--- src/rtl/music_pkg.sv ---
// music_pkg: track code constants and key-to-track mapping shared by the note-path blocks
package music_pkg;

    localparam int TRACK_W  = 6;
    localparam int NUM_KEYS = 16;

    localparam logic [TRACK_W-1:0] TRACK_REST = 6'd0;

    // Keys that have a sharp neighbour; the zero bits are the E/B style gaps in the scale
    localparam logic [NUM_KEYS-1:0] SHARP_MASK = 16'b1110_1101_1101_1011;

    // Natural track codes, element [15] (leftmost key) first
    localparam logic [NUM_KEYS-1:0][TRACK_W-1:0] NATURAL = '{
        6'd9,  6'd11, 6'd13, 6'd15, 6'd16, 6'd18, 6'd20, 6'd21,
        6'd23, 6'd25, 6'd27, 6'd28, 6'd30, 6'd32, 6'd33, 6'd35
    };

    typedef enum logic [1:0] {IDLE, PLAY, RETRIG} state_t;

    function automatic logic [TRACK_W-1:0] key_bit_to_track(input logic [3:0] idx);
        return NATURAL[idx];
    endfunction

endpackage

--- src/rtl/key_debouncer.sv ---
// key_debouncer: 2-FF synchronizer plus a stability counter that commits a quiet input vector
module key_debouncer #(
    parameter int W       = 16,
    parameter int DEB_CNT = 1_000_000,
    parameter int CNT_W   = 20
) (
    input  logic         clk,
    input  logic         rst_n,
    input  logic [W-1:0] din,
    output logic [W-1:0] stable_vec
);

    logic [W-1:0]     sync1, sync2, samp;
    logic [CNT_W-1:0] cnt;
    logic             diff;

    assign diff = sync2 != samp;

    // Synchronize, restart the count on any change, saturate when quiet and commit as it reaches DEB_CNT-1
    always_ff @(posedge clk or negedge rst_n) begin
        if (!rst_n) begin
            sync1      <= '0;
            sync2      <= '0;
            samp       <= '0;
            cnt        <= '0;
            stable_vec <= '0;
        end else begin
            sync1 <= din;
            sync2 <= sync1;
            samp  <= sync2;
            cnt   <= diff ? '0 : (cnt == CNT_W'(DEB_CNT - 1)) ? cnt : cnt + CNT_W'(1);
            if (!diff && cnt == CNT_W'(DEB_CNT - 2))
                stable_vec <= sync2;
        end
    end

endmodule

--- src/rtl/key_encoder_one_track.sv ---
// key_encoder_one_track: debounced 16-key priority encoder to track code with note on/off pulses; SHARP_KEY_EN adds the sharp modifier
module key_encoder_one_track
    import music_pkg::*;
#(
    parameter int DEB_CNT = 1_000_000,
    parameter int CNT_W   = 20
) (
    input  logic                clk,
    input  logic                rst_n,
    input  logic [NUM_KEYS-1:0] key,
    input  logic                sharp,
    output logic [TRACK_W-1:0]  track,
    output logic                note_on,
    output logic                note_off,
    output logic                playing
);

`ifdef SHARP_KEY_EN
    localparam int W = NUM_KEYS + 1;
`else
    localparam int W = NUM_KEYS;
`endif

    logic [W-1:0]       raw, stable_vec;
    logic               sharp_s;
    logic [TRACK_W-1:0] enc;
    state_t             state;

`ifdef SHARP_KEY_EN
    assign raw     = {sharp, key};
    assign sharp_s = stable_vec[NUM_KEYS];
`else
    logic unused_sharp;
    assign raw          = key;
    assign sharp_s      = 1'b0;
    assign unused_sharp = sharp;
`endif

    key_debouncer #(.W(W), .DEB_CNT(DEB_CNT), .CNT_W(CNT_W)) u_deb (
        .clk        (clk),
        .rst_n      (rst_n),
        .din        (raw),
        .stable_vec (stable_vec)
    );

    // Priority encode: ascending scan so the highest pressed key overrides lower ones
    always_comb begin
        enc = TRACK_REST;
        for (int i = 0; i < NUM_KEYS; i++)
            if (stable_vec[i])
                enc = key_bit_to_track(4'(i)) + TRACK_W'(sharp_s && SHARP_MASK[i]);
    end

    // Note FSM; a changed code passes through one rest cycle so on/off never coincide
    always_ff @(posedge clk or negedge rst_n) begin
        if (!rst_n) begin
            state    <= IDLE;
            track    <= TRACK_REST;
            note_on  <= 1'b0;
            note_off <= 1'b0;
            playing  <= 1'b0;
        end else begin
            note_on  <= 1'b0;
            note_off <= 1'b0;
            case (state)
                IDLE: if (enc != TRACK_REST) begin
                    state   <= PLAY;
                    track   <= enc;
                    note_on <= 1'b1;
                    playing <= 1'b1;
                end
                PLAY: if (enc != track) begin
                    state    <= (enc == TRACK_REST) ? IDLE : RETRIG;
                    track    <= TRACK_REST;
                    note_off <= 1'b1;
                    playing  <= 1'b0;
                end
                RETRIG: if (enc != TRACK_REST) begin
                    state   <= PLAY;
                    track   <= enc;
                    note_on <= 1'b1;
                    playing <= 1'b1;
                end else
                    state <= IDLE;
                default: state <= IDLE;
            endcase
        end
    end

endmodule

--- config.mk ---
export PLATFORM = asap7
export DESIGN_NAME = key_encoder_one_track
export DESIGN_NICKNAME = d
export VERILOG_FILES = /design/src/rtl/music_pkg.sv /design/src/rtl/key_debouncer.sv /design/src/rtl/key_encoder_one_track.sv
export SDC_FILE = /design/constraint.sdc
export NUM_CORES = 1
export LEC_CHECK = 0
export ABC_AREA = 1
export ABC_CLOCK_PERIOD_IN_PS = 310
export BUFFER_PORTS_ARGS = -buffer_cell BUFx4_ASAP7_75t_R
export CORE_ASPECT_RATIO = 0.5
export CORE_MARGIN = 1.5
export CORE_UTILIZATION = 45
export CORNER = TC
export CTS_CLUSTER_DIAMETER = 40
export DETAILED_ROUTE_END_ITERATION = 7
export GPL_TIMING_DRIVEN = 0
export PLACE_DENSITY = 0.66
export SYNTH_ARGS = -nofsm -noshare
export SYNTH_HDL_FRONTEND = slang
export SYNTH_SLANG_ARGS = --single-unit
--- constraint.sdc ---
# times in ps, capacitances in fF
create_clock -name clk -period 310 [get_ports clk]
set_input_delay 15.5 -clock clk [delete_from_list [all_inputs] [get_ports clk]]
set_output_delay 15.5 -clock clk [all_outputs]
set_load 5 [all_outputs]
# --- Word-level counts from Yosys, hierarchy flattened ---
# Cells that the tools add are included.
classes:
  add_sub_neg: 1
  n_eq_ne: 10
  n_mux: 33
  n_reduce_logical: 9
ops:
  columns: ["op", "n"]
  rows:
  - ["$mux 6", 18]
  - ["$eq 20x20->1 const B", 2]
  - ["$mux 20", 2]
  - ["$add 20x1->20 const B", 1]
  - ["$ne 16x16->1", 1]
  - ["$pmux 6 s2", 1]
  - ["$mux 1", 7]
  - ["$logic_not 6->1", 1]
  - ["$mux 2", 3]
  - ["$ne 6x6->1", 1]
  - ["$pmux 2 s3", 1]
  - ["$reduce_bool 6->1", 1]
  - ["$ne 2x1->1 const B", 2]
  - ["$ne 2x2->1 const B", 2]
  - ["$reduce_and 3->1", 1]
  - ["$eq 2x1->1 const B", 1]
  - ["$eq 2x2->1 const B", 1]
  - ["$logic_not 2->1", 1]
  - ["$pmux 1 s2", 1]
  - ["$reduce_and 2->1", 1]
  - ["$reduce_bool 2->1", 1]
  - ["$reduce_or 2->1", 1]
  - ["$logic_and 1x1->1", 1]
  - ["$logic_not 1->1", 1]
totals:
  word_cells: 63
  input_bits: 19
  register_bits: 95

# --- Logic depth before layout (Yosys ltp) ---
# Gate-level depths: netlist of the first run.
logic_depth:
  word_depth: 20
  ltp_mapped: 14
  depth_no_buf: 13

# --- Cells and area by module ---
# A second synthesis of the first run with hierarchy kept.
unflattened:
  hier_cells: 467
  area_unflattened_um2: 73.104
by_module_without_submodules:
  columns: ["mod", "cells_per_inst", "area_per_inst_um2", "instances"]
  rows:
  - ["key_debouncer", 365, 60.609, 1]
  - ["key_encoder_one_track", 102, 12.495, 1]

# --- Least setup slack after synthesis of the first run ---
# No wires, ideal clock.
synth_path:
  path_type: "reg-to-reg"
  from: "register u_deb.cnt[0]"
  to: "register u_deb.cnt[15]"
  n_path_buf: 0
  arrival_time_ps: 305.8
  required_ps: 291.0
  path_slack_ps: -14.7
  path_stages_with_launch: 14
  path_cell_list: "DFFASRHQNx1 -> INVx2 -> AND3x4 -> AND3x4 -> INVx4 -> NOR2x2 -> NAND2x2 -> NOR2x2 -> AND3x4 -> NAND2x2 -> NOR2x2 -> NAND2x2 -> NAND2x2 -> NOR2x2"
synth_between:
  elab_chain_len: 3
synth_rtl:
  columns: ["item", "line", "rtl"]
  rows:
  - ["from (decl)", "key_debouncer.sv:14", "logic [CNT_W-1:0] cnt;"]
  - ["from (signal assigned)", "key_debouncer.sv:31", "cnt <= diff ? '0 : (cnt == CNT_W'(DEB_CNT - 1)) ? cnt : cnt + CNT_W'(1);"]
  - ["$add 20x1->20", "key_debouncer.sv:31", null]
  - ["$mux 20 (2 in series)", "key_debouncer.sv:31", null]
# Parallel ways exist; a longest one is shown, timed or not. The select of a mux whose other input is x is not followed.
# A chain may end at the register's enable or synchronous reset.

# --- Worst setup path after layout of the first run ---
layout_path:
  from: "register u_deb.cnt[1]"
  to: "register u_deb.cnt[15]"
# The elaborated chain is that of the path after synthesis.

==> results of run 1 <==
power by group:
group	leakage [uW]	total [uW]	internal [uW]	switching, uW
Sequential	0.0152	253	247	5.55
Clock	0.00188	200	66.0	134
Combinational	0.0456	45.4	22.2	23.2
Total	0.0627	498	335	163
worst max-delay path by stage:
stage / slack, ps / end / depth (start not counted) / start
6_report: -13 / u_deb.cnt[15] / 14 / u_deb.cnt[1]
5_1_grt: -23 / u_deb.cnt[15] / 14 / u_deb.cnt[1]
4_1_cts: -17 / u_deb.cnt[15] / 14 / u_deb.cnt[1]
3_5_place_dp: -31 / track[3] / 11 / u_deb.stable_vec[4]
3_3_place_gp: -30 / track[5] / 11 / u_deb.stable_vec[4]
2_1_floorplan: -15 / u_deb.cnt[15] / 13 / u_deb.cnt[0]
what timing repair did:
item	4_1_cts	5_1_grt
setup buffers	23	13
hold buffers	49	2
setup endpoints to repair	32	30
endpoints found under the hold margin	40	3
pin swaps	14	14
gates cloned	0	0
gates resized for setup	7	3
cell type report:
type | instances | share of cell area (%)
Sequential cell | 95 | 45.07
Multi-Input combinational cell | 195 | 27.37
Timing Repair Buffer | 113 | 11.92
Tie cell | 95 | 5.201
Inverter | 88 | 5.146
Tap cell | 60 | 2.190
Clock inverter | 7 | 1.369
Clock buffer | 9 | 1.150
Buffer | 4 | 0.5839
registers in the layout, summed over array words and instances, names as in the netlist:
signal	cells
u_deb.sync2	16
u_deb.stable_vec	16
u_deb.samp	16
track	6
note_on	1
state	2
u_deb.cnt	20
playing	1
u_deb.sync1	16
note_off	1
Yosys cell counts:
cell / instances
AND3x4: 6
NAND2x1: 21
AND2x4: 2
BUFx2: 1
OA211x2: 3
XOR2x2: 3
BUFx4f: 1
BUFx6f: 1
AND4x1: 4
AO21x1: 21
OAI21x1: 20
INVx4: 2
OR4x1: 1
NOR2x2: 7
DFFASRHQNx1: 95
INVx5: 1
AND3x1: 13
INVx1: 81
TIEHIx1: 1
XNOR2x2: 15
OR3x1: 3
NOR3x1: 1
AND5x1: 3
AOI21x1: 14
NOR2x1: 32
BUFx3: 1
INVx3: 1
OA21x2: 4
AND2x2: 13
AO21x2: 1
NAND2x2: 7
INVx2: 3
AO22x1: 1
metrics by stage:
stage,instance area [um^2],util [%]
2_1_floorplan,66.30,-
3_3_place_gp,70.70,52.65
3_5_place_dp,70.70,52.65
4_1_cts,78.53,58.48
5_1_grt,79.90,59.50
6_report,79.90,59.50
metal layers:
layer,share of wire (%),track usage [%]
M2,39,12.10
M3,51,11.48
M4,5.9,1.963
M5,3.4,1.717
M6,0,0
M7,0,0
critical path, cell delays in order, from the launching register on:
cell         delay, ps
DFFASRHQNx1         63
BUFx6f              21
NOR2x2              12
AND3x4              27
AND3x4              25
INVx4                9
NOR2x2              12
NAND2x2             16
NOR2x2              12
AND3x4              30
NAND2x2             17
NOR2x2              20
NAND2x2             18
NAND2x2             12
NOR2x2               9
cell families (layout without fill, tap and decap cells):
logic type | count (synthesis) | count (layout)
other | 1 | 95
AOI/OAI and AO/OA | 64 | 64
buffers and inverters | 92 | 221
DFF | 95 | 95
xor gates and xnor gates | 18 | 18
and+or+nand+nor | 113 | 113
==> key figures, run 1 <==
Status
  • Status: finished, violations left
  • Violated checks: negative setup slack

Worst setup path
  • Crit end category: flop
  • R2R Setup Slk: -13 ps
  • Worst setup SP type: flop
  • Worst r2r path cells: 14
  • RR Endpoint: u_deb.cnt[15]
  • Reg-to-reg startpoint: u_deb.cnt[1]
  • Max Fanout on Critical Path: 4
  • Crit path required time: 361 ps
  • Worst Path Arrival: roughly 370 ps
  • Setup CP Type: flop to flop

STA
  • Slew margin rel.: between 20% and 30%
  • Slew @ Worst Pin: 244.0 ps
  • Final worst slack: -12.68 ps
  • # setup viols final: 6
  • RSZ-0062 raised after global routing: true
  • Setup tns final: -29.46 ps
  • F_max: approximately 3100 MHz
  • Period minus WS final: roughly 320 ps
  • Max Slew Vio Count: 0
  • Worst hold slack: ~3.7 ps
  • Final cycle utilization of the critical path: 104.1%
  • Post-Route Skew: around 5.7 ps
  • Final Hold Viols: 0

Yosys
  • Top cells by area, synth: DFFASRHQNx1 (58%), INVx1 (5.7%), NOR2x1 (4.5%), XNOR2x2 (3.9%), OAI21x1 (3.8%)
  • Post-synthesis cell count: 383
  • Post-synth top area share: 58.10%
  • Synth area leader: DFFASRHQNx1
  • Largest family of logic cells by synthesized area: simple AND/OR/NAND/NOR gates
  • Sequential share of the synthesized area: just under 60%
  • XOR/XNOR Fraction of Synth Area: ~4.7%
  • Synth warn: 1
  • Adder-Cell Fraction of Synth Area: 0%
  • Compound-gate portion of the synthesized area: between 10% and 20%
  • Synth cell types: 33
  • FF+latch count, synth: between 90 and 100
  • Mean Syn Cell Area: 0.1618 um^2
  • Simple-gate share of the synthesized area: 18.96%
  • Mapped Area: ~62 um^2

Detailed routing
  • M3 wire length: around 480 um
  • M4 wire length: between 50 and 60 um
  • Drt first pass iters: 3
  • Post-DR wirelength/cell: approximately 1.4 um
  • ANT nets after route: 0
  • Via count: ~3.8k
  • Initial DRC Count: 87
  • Via-to-Cell Ratio: roughly 5.6
  • M2 Wirelength: 371 um
  • Final WL: 942 um
  • # DRC: 0

Floorplanning
  • Die height: 11.30 um
  • Die ar.: approximately 220 um^2
  • Rows: 30
  • Io pins: 28
  • Initial core utilization: between 40% and 50%
  • Core outline area: between 100 and 150 um^2
  • DIE WIDTH: between 15 and 20 um

Final layout
  • Layout Nets: 620
  • Ratio of cells with drive above 1 in the final layout: around a third
  • Multi-input gate area: roughly 22 um^2
  • Final Non-Filler Cells: between 600 and 700
  • Commonest cells after routing, fill and taps aside: DFFASRHQNx1 (95), TIEHIx1 (95), INVx1 (79), BUFx2 (51), BUFx3 (38)
  • Ant. Diodes: 0
  • Sequential Area: 36.01 um^2
  • Filler cells: ~710
  • Area Overhead vs Synth: 28.91%

Flow run
  • Max-cap violations: 0

Clocking
  • CTS tree: built
  • Clk sinks: between 90 and 100
  • Clock tree buffer depth: 2
  • Clock latency on the worst-skew pair: roughly 68 ps
  • Htree depth: 3
  • Total CTS buffers: 9
  • Worst-path clk slew: 30 ps
  • CTS Root Buffer Type: BUFx4

Power
  • PD cells: between 6000 and 7000 mW/mm^2
  • Worst-case vdd ir drop: roughly 2100 uV
  • Final Total Pwr: 498.1 uW
  • Leakage power: around 0.063 uW

Placed design
  • Dpl hpwl: between 600 and 700 um
  • Port bufs: 26
  • GPL Wtd Cong: 0.5378
  • Placed Cells incl. Taps: between 500 and 600
  • DP Worst Slack: -31.43 ps

Min path
  • Hold_sp: key[14]
  • Hold Crit Class: input port to flop
  • Worst Hold End: u_deb.sync1[14]
  • Hold Path Depth: 4

Global routing
  • Largest net degree at the start of global routing: 96
  • Gr usage total: roughly 5.6%
  • GRT Residual Overflow: 0
  • Vias in the first global route: roughly 3.6k
  • First-pass GRT wire length: roughly 1.6 mm
Power figures use the tool's default switching activity.
==> run 2, diff against run 1 <==
--- a/config.mk
+++ b/config.mk
@@ -10,12 +10,12 @@
 export BUFFER_PORTS_ARGS = -buffer_cell BUFx4_ASAP7_75t_R
 export CORE_ASPECT_RATIO = 0.5
 export CORE_MARGIN = 1.5
-export CORE_UTILIZATION = 45
+export CORE_UTILIZATION = 55
 export CORNER = TC
 export CTS_CLUSTER_DIAMETER = 40
 export DETAILED_ROUTE_END_ITERATION = 7
 export GPL_TIMING_DRIVEN = 0
-export PLACE_DENSITY = 0.66
+export PLACE_DENSITY = 0.78
 export SYNTH_ARGS = -nofsm -noshare
 export SYNTH_HDL_FRONTEND = slang
 export SYNTH_SLANG_ARGS = --single-unit
==> key figures, run 2 (synthesis gave the netlist of run 1 again) <==
Detailed routing
  • Final WL: 940 um
  • Via count: 3694
  • Initial DRC Count: around 120
  • Drt first pass iters: 3
  • Via-to-Cell Ratio: about 5.6
  • Post-DR wirelength/cell: about 1.4 um
  • ANT nets after route: 0
  • # DRC: 0

Global routing
  • GRT Residual Overflow: 0
  • Vias in the first global route: between 3k and 4k
  • Gr usage total: under 10%
  • Largest net degree at the start of global routing: between 90 and 100
  • First-pass GRT wire length: between 1.5 and 2 mm
  • M2 GRT Util: a little over an eighth
  • M4 Use GR: under 10%
  • GR peak layer: M3
  • GR Util M3: 13.68%

Worst setup path
  • R2R Setup Slk: -8 ps
  • Crit path required time: approximately 360 ps
  • Worst setup SP type: flop
  • Max Fanout on Critical Path: 4
  • Worst r2r path cells: 13
  • Worst setup startpoint: u_deb.cnt[2]
  • Worst Path Arrival: about 370 ps
  • Setup CP Type: flop to flop
  • Reg-to-reg startpoint: u_deb.cnt[2]
  • Crit end category: flop
  • RR Endpoint: u_deb.cnt[15]

Min path
  • Hold Crit Class: input port to asynchronous set/reset pin

Clocking
  • Htree depth: 3
  • Worst-path clk slew: about 28 ps
  • Clock tree buffer depth: 2
  • Clk sinks: 95
  • Total CTS buffers: 9
  • CTS tree: built
  • Clock latency on the worst-skew pair: approximately 65 ps
  • CTS Root Buffer Type: BUFx4

Power
  • Leakage power: 0.06164 uW
  • PD cells: 6281 mW/mm^2
  • Worst-case vdd ir drop: around 2600 uV

STA
  • Slew @ Worst Pin: between 200 and 300 ps
  • Final worst slack: -8.278 ps
  • RSZ-0062 raised after global routing: true
  • F_max: between 3000 and 4000 MHz
  • Final Hold Viols: 0
  • Post-Route Skew: 4.884 ps
  • # setup viols final: 11
  • Period minus WS final: 318.3 ps
  • Slew margin rel.: between 10 and 15%
  • Final cycle utilization of the critical path: 102.7%
  • Worst hold slack: between 4 and 5 ps
  • Max Slew Vio Count: 0

Placed design
  • Port bufs: 26
  • DP Worst Slack: -28.77 ps
  • Placed Cells incl. Taps: 557
  • Dpl hpwl: between 600 and 700 um
  • GPL Wtd Cong: 0.5227

Final layout
  • Largest Register: u_deb.cnt
  • Ant. Diodes: 0
  • Commonest cells after routing, fill and taps aside: DFFASRHQNx1 (95), TIEHIx1 (95), INVx1 (78), BUFx2 (51)
  • Area Overhead vs Synth: 27.05%
  • Final Non-Filler Cells: 655
  • Filler cells: 536
  • Max reg flops: 20
  • Layout Nets: slightly above 600
  • Ratio of cells with drive above 1 in the final layout: 33.78%

Floorplanning
  • DIE WIDTH: ~18 um
  • Core outline area: between 100 and 150 um^2
  • Rows: 27
  • Initial core utilization: a little under three fifths
  • Die ar.: 189.2 um^2
  • Io pins: 28
  • Die height: between 10 and 15 um

Flow run
  • Max-cap violations: 0

Status
  • Violated checks: negative setup slack
  • Status: finished, violations left
## run 2: cell count changes in the layout (fill, tap and decap cells not counted), moves of 2 or more
cell    delta
NOR2x1     +2
NOR2x2     -2
BUFx3      -3
INVx3      +2
## run 2: metal layers
layer  wire length [um]  up-vias
M7                    0        -
M6                    0        0
M5                   29        0
M4                   75       28
M3                  494      148
M2                  340     2018
M1                    -     1500
## run 2: worst max-delay path by stage
stage	endpoint	cells past startpoint
2_1_floorplan	u_deb.cnt[15]	13
3_3_place_gp	track[5]	11
3_5_place_dp	u_deb.cnt[15]	13
4_1_cts	u_deb.cnt[15]	14
5_1_grt	u_deb.cnt[15]	13
6_report	u_deb.cnt[15]	13
## run 2: worst max-delay path: stages, from the launching register on
cell         delay (ps)
DFFASRHQNx1          73
NOR2x2               17
AND3x4               27
AND3x4               25
INVx4                 9
NOR2x2               11
NAND2x2              17
NOR2x2               13
AND3x4               31
NAND2x2              16
NOR2x2               21
NAND2x2              18
NAND2x2              12
NOR2x2                9
## run 2: repair_timing
action / CTS / global route
setup buffers: 23 / 10
pin swaps: 15 / 19
endpoints found under the setup margin: 30 / 23
hold buffers: 49 / 1
resized for setup: 5 / 4
hold endpoints to repair: 41 / 3
## run 2: stage by stage
stage	power [uW]	util, %	cell area, um^2	TNS [ps]
after floorplan	280.1	-	66.30	-109.6
after global placement	293.8	64.67	70.52	-385.7
after detailed placement	294.3	64.67	70.52	-433.1
after CTS	495.5	71.35	77.80	-75.89
after global routing	510.7	72.22	78.75	-172.7
final	494.6	72.22	78.75	-22.12
## run 2: where the power goes
part	switching, uW	internal [uW]	total [uW]	leakage (uW)
Combinational	23.4	22.1	45.5	0.0446
Clock	120	75.9	196	0.00186
Sequential	5.38	248	253	0.0152
## run 2: layout make-up
cell class / instances / area, um^2 / area share (%)
Clock buffer: 11 / 1.196 / 1.518
Timing Repair Buffer: 109 / 9.185 / 11.66
Tap cell: 54 / 1.575 / 2.000
Multi-Input combinational cell: 195 / 21.80 / 27.68
Sequential cell: 95 / 36.01 / 45.73
Inverter: 88 / 4.126 / 5.240
Buffer: 3 / 0.3208 / 0.4073
Clock inverter: 5 / 0.3791 / 0.4814
Tie cell: 95 / 4.155 / 5.277
==> run 3, diff against run 2 <==
--- a/config.mk
+++ b/config.mk
@@ -8,14 +8,17 @@
 export ABC_AREA = 1
 export ABC_CLOCK_PERIOD_IN_PS = 310
 export BUFFER_PORTS_ARGS = -buffer_cell BUFx4_ASAP7_75t_R
+export CELL_PAD_IN_SITES_DETAIL_PLACEMENT = 0
+export CELL_PAD_IN_SITES_GLOBAL_PLACEMENT = 1
 export CORE_ASPECT_RATIO = 0.5
 export CORE_MARGIN = 1.5
-export CORE_UTILIZATION = 55
+export CORE_UTILIZATION = 46
 export CORNER = TC
 export CTS_CLUSTER_DIAMETER = 40
 export DETAILED_ROUTE_END_ITERATION = 7
 export GPL_TIMING_DRIVEN = 0
-export PLACE_DENSITY = 0.78
+export PLACE_DENSITY_LB_ADDON = 0.1
+export SKIP_LAST_GASP = 1
 export SYNTH_ARGS = -nofsm -noshare
 export SYNTH_HDL_FRONTEND = slang
 export SYNTH_SLANG_ARGS = --single-unit
==> key figures, run 3 (synthesis gave the netlist of run 1 again) <==
Status
  • Status: finished, violations left
  • Violated checks: negative hold slack, negative setup slack

STA
  • Worst hold slack: -4.950 ps
  • Slew margin rel.: 21.18%
  • Post-Route Skew: 5.035 ps
  • Final Hold Viols: 2
  • # setup viols final: 10
  • Max Slew Vio Count: 0
  • Slew @ Worst Pin: 252.2 ps
  • Period minus WS final: ~310 ps
  • Final worst slack: -4.860 ps
  • RSZ-0062 raised after global routing: true
  • Final cycle utilization of the critical path: 101.6%
  • F_max: between 3000 and 4000 MHz

Worst setup path
  • Worst r2r path cells: 14
  • Worst setup SP type: flop
  • Max Fanout on Critical Path: 3
  • Reg-to-reg startpoint: u_deb.cnt[1]
  • Top Family by Delay on Critical Path: simple AND/OR/NAND/NOR gates
  • R2R Setup Slk: -5 ps
  • Crit path required time: 363 ps
  • Most common cell on crit path: NOR2x2
  • Slowest-stage cell, CP: DFFASRHQNx1
  • Crit end category: flop
  • CP peak stage delay: around 63 ps
  • RR Endpoint: u_deb.cnt[15]
  • Setup CP Type: flop to flop
  • CP cell instances: BUFx6f, NOR2x2, AND3x4, AND3x4, INVx4, NOR2x2, NAND2x2, NOR2x2, AND3x4, NAND2x2, NOR2x2, NAND2x2, NAND2x2, NOR2x2
  • Worst Path Arrival: 368 ps
  • CP bufs+invs: 2

Final layout
  • Largest Register: u_deb.cnt
  • Filler cells: a little over 700
  • Core Util, Final: 62.47%
  • Post-route cell area: between 80 and 90 um^2
  • Ant. Diodes: 0
  • Ratio of cells with drive above 1 in the final layout: between 30% and 40%
  • Area Overhead vs Synth: 29.12%
  • Layout Nets: approximately 620
  • Multi-input gate area: ~22 um^2
  • Commonest cells after routing, fill and taps aside: DFFASRHQNx1 (95), TIEHIx1 (95), INVx1 (80), BUFx2 (52), BUFx3 (39)
  • Max reg flops: 20
  • Sequential Area: 36.01 um^2

Floorplanning
  • Die height: 11.21 um
  • Rows: 29
  • Core outline area: 128.1 um^2
  • Initial core utilization: between 40% and 50%
  • Die ar.: around 220 um^2
  • Io pins: 28
  • DIE WIDTH: between 15 and 20 um

Power
  • Worst-case vdd ir drop: 2964 uV
  • Leakage power: between 0.06 and 0.07 uW
  • PD cells: about 6400 mW/mm^2
  • Final Total Pwr: between 500 and 600 uW

Clocking
  • Total CTS buffers: 9
  • CTS tree: built
  • Clock latency on the worst-skew pair: 66 ps
  • Clk sinks: between 90 and 100
  • Htree depth: 3
  • Worst-path clk slew: 30 ps
  • CTS Root Buffer Type: BUFx4
  • Clock tree buffer depth: 2

Placed design
  • GPL Wtd Cong: between 0.5 and 0.6
  • Port bufs: 26
  • Placed Instance Area: 70.64 um^2
  • DP Worst Slack: -29.40 ps
  • Dpl hpwl: around 630 um

Detailed routing
  • Post-DR wirelength/cell: around 1.4 um
  • M2 Wirelength: 402 um
  • M4 wire length: around 58 um
  • Via count: between 3k and 4k
  • ANT nets after route: 0
  • Top sig layer: M5
  • Initial DRC Count: approximately 110
  • Drt first pass iters: 2
  • M3 wire length: roughly 440 um
  • Via-to-Cell Ratio: about 5.6
  • Final WL: ~920 um
  • # DRC: 0

Global routing
  • First-pass GRT wire length: 1.581 mm
  • Vias in the first global route: around 3.5k
  • Gr usage total: 5.489%
  • GRT Residual Overflow: 0
  • Largest net degree at the start of global routing: 96

Min path
  • Hold Crit Class: input port to asynchronous set/reset pin

Flow run
  • Max-cap violations: 0
run 3: cell count changes in the layout (fill, tap and decap cells not counted), sizes merged:
cell,before,now
BUF,123,131
CKINVDC,0,1
INV,93,92
run 3: stage by stage:
step	setup TNS, ps	cells
final	-18.68	667
after global routing	-177.4	667
after CTS	-66.03	653
after detailed placement	-439.5	561
after global placement	-430.8	561
after floorplan	-109.6	477
run 3: metal layers:
layer / GRT usage, % / vias to the layer above
M1: - / 1516
M2: 12.96 / 2083
M3: 10.46 / 108
M4: 2.114 / 22
M5: 1.316 / 0
M6: 0 / 0
M7: 0 / -
run 3: power by group:
part           switching [uW]  internal (uW)  leakage, uW  total [uW]
Combinational            23.7           23.1       0.0458        46.8
Clock                     127           85.7      0.00217         213
Sequential               5.13            247       0.0152         253
run 3: worst max-delay path by stage:
stage,from,endpoint,cells past startpoint
2_1_floorplan,u_deb.cnt[0],u_deb.cnt[15],13
5_1_grt,u_deb.cnt[2],u_deb.cnt[15],13
6_report,u_deb.cnt[1],u_deb.cnt[15],14
3_5_place_dp,u_deb.cnt[0],u_deb.cnt[16],12
4_1_cts,u_deb.cnt[1],u_deb.cnt[15],14
3_3_place_gp,u_deb.cnt[0],u_deb.cnt[15],13
run 3: repair_timing:
item	4_1_cts	5_1_grt
pin swaps	15	12
cloned	0	0
setup buffers	27	11
gates resized for setup	5	3
endpoints found under the setup margin	31	19
hold buffers	49	3
endpoints found under the hold margin	47	3
run 3: cell type report:
class                           count  area share, %
Buffer                              4         0.6194
Clock buffer                       11          1.621
Clock inverter                      5         0.8380
Inverter                           88          5.119
Multi-Input combinational cell    195          27.29
Sequential cell                    95          45.00
Tap cell                           58          2.113
Tie cell                           95          5.192
Timing Repair Buffer              116          12.21
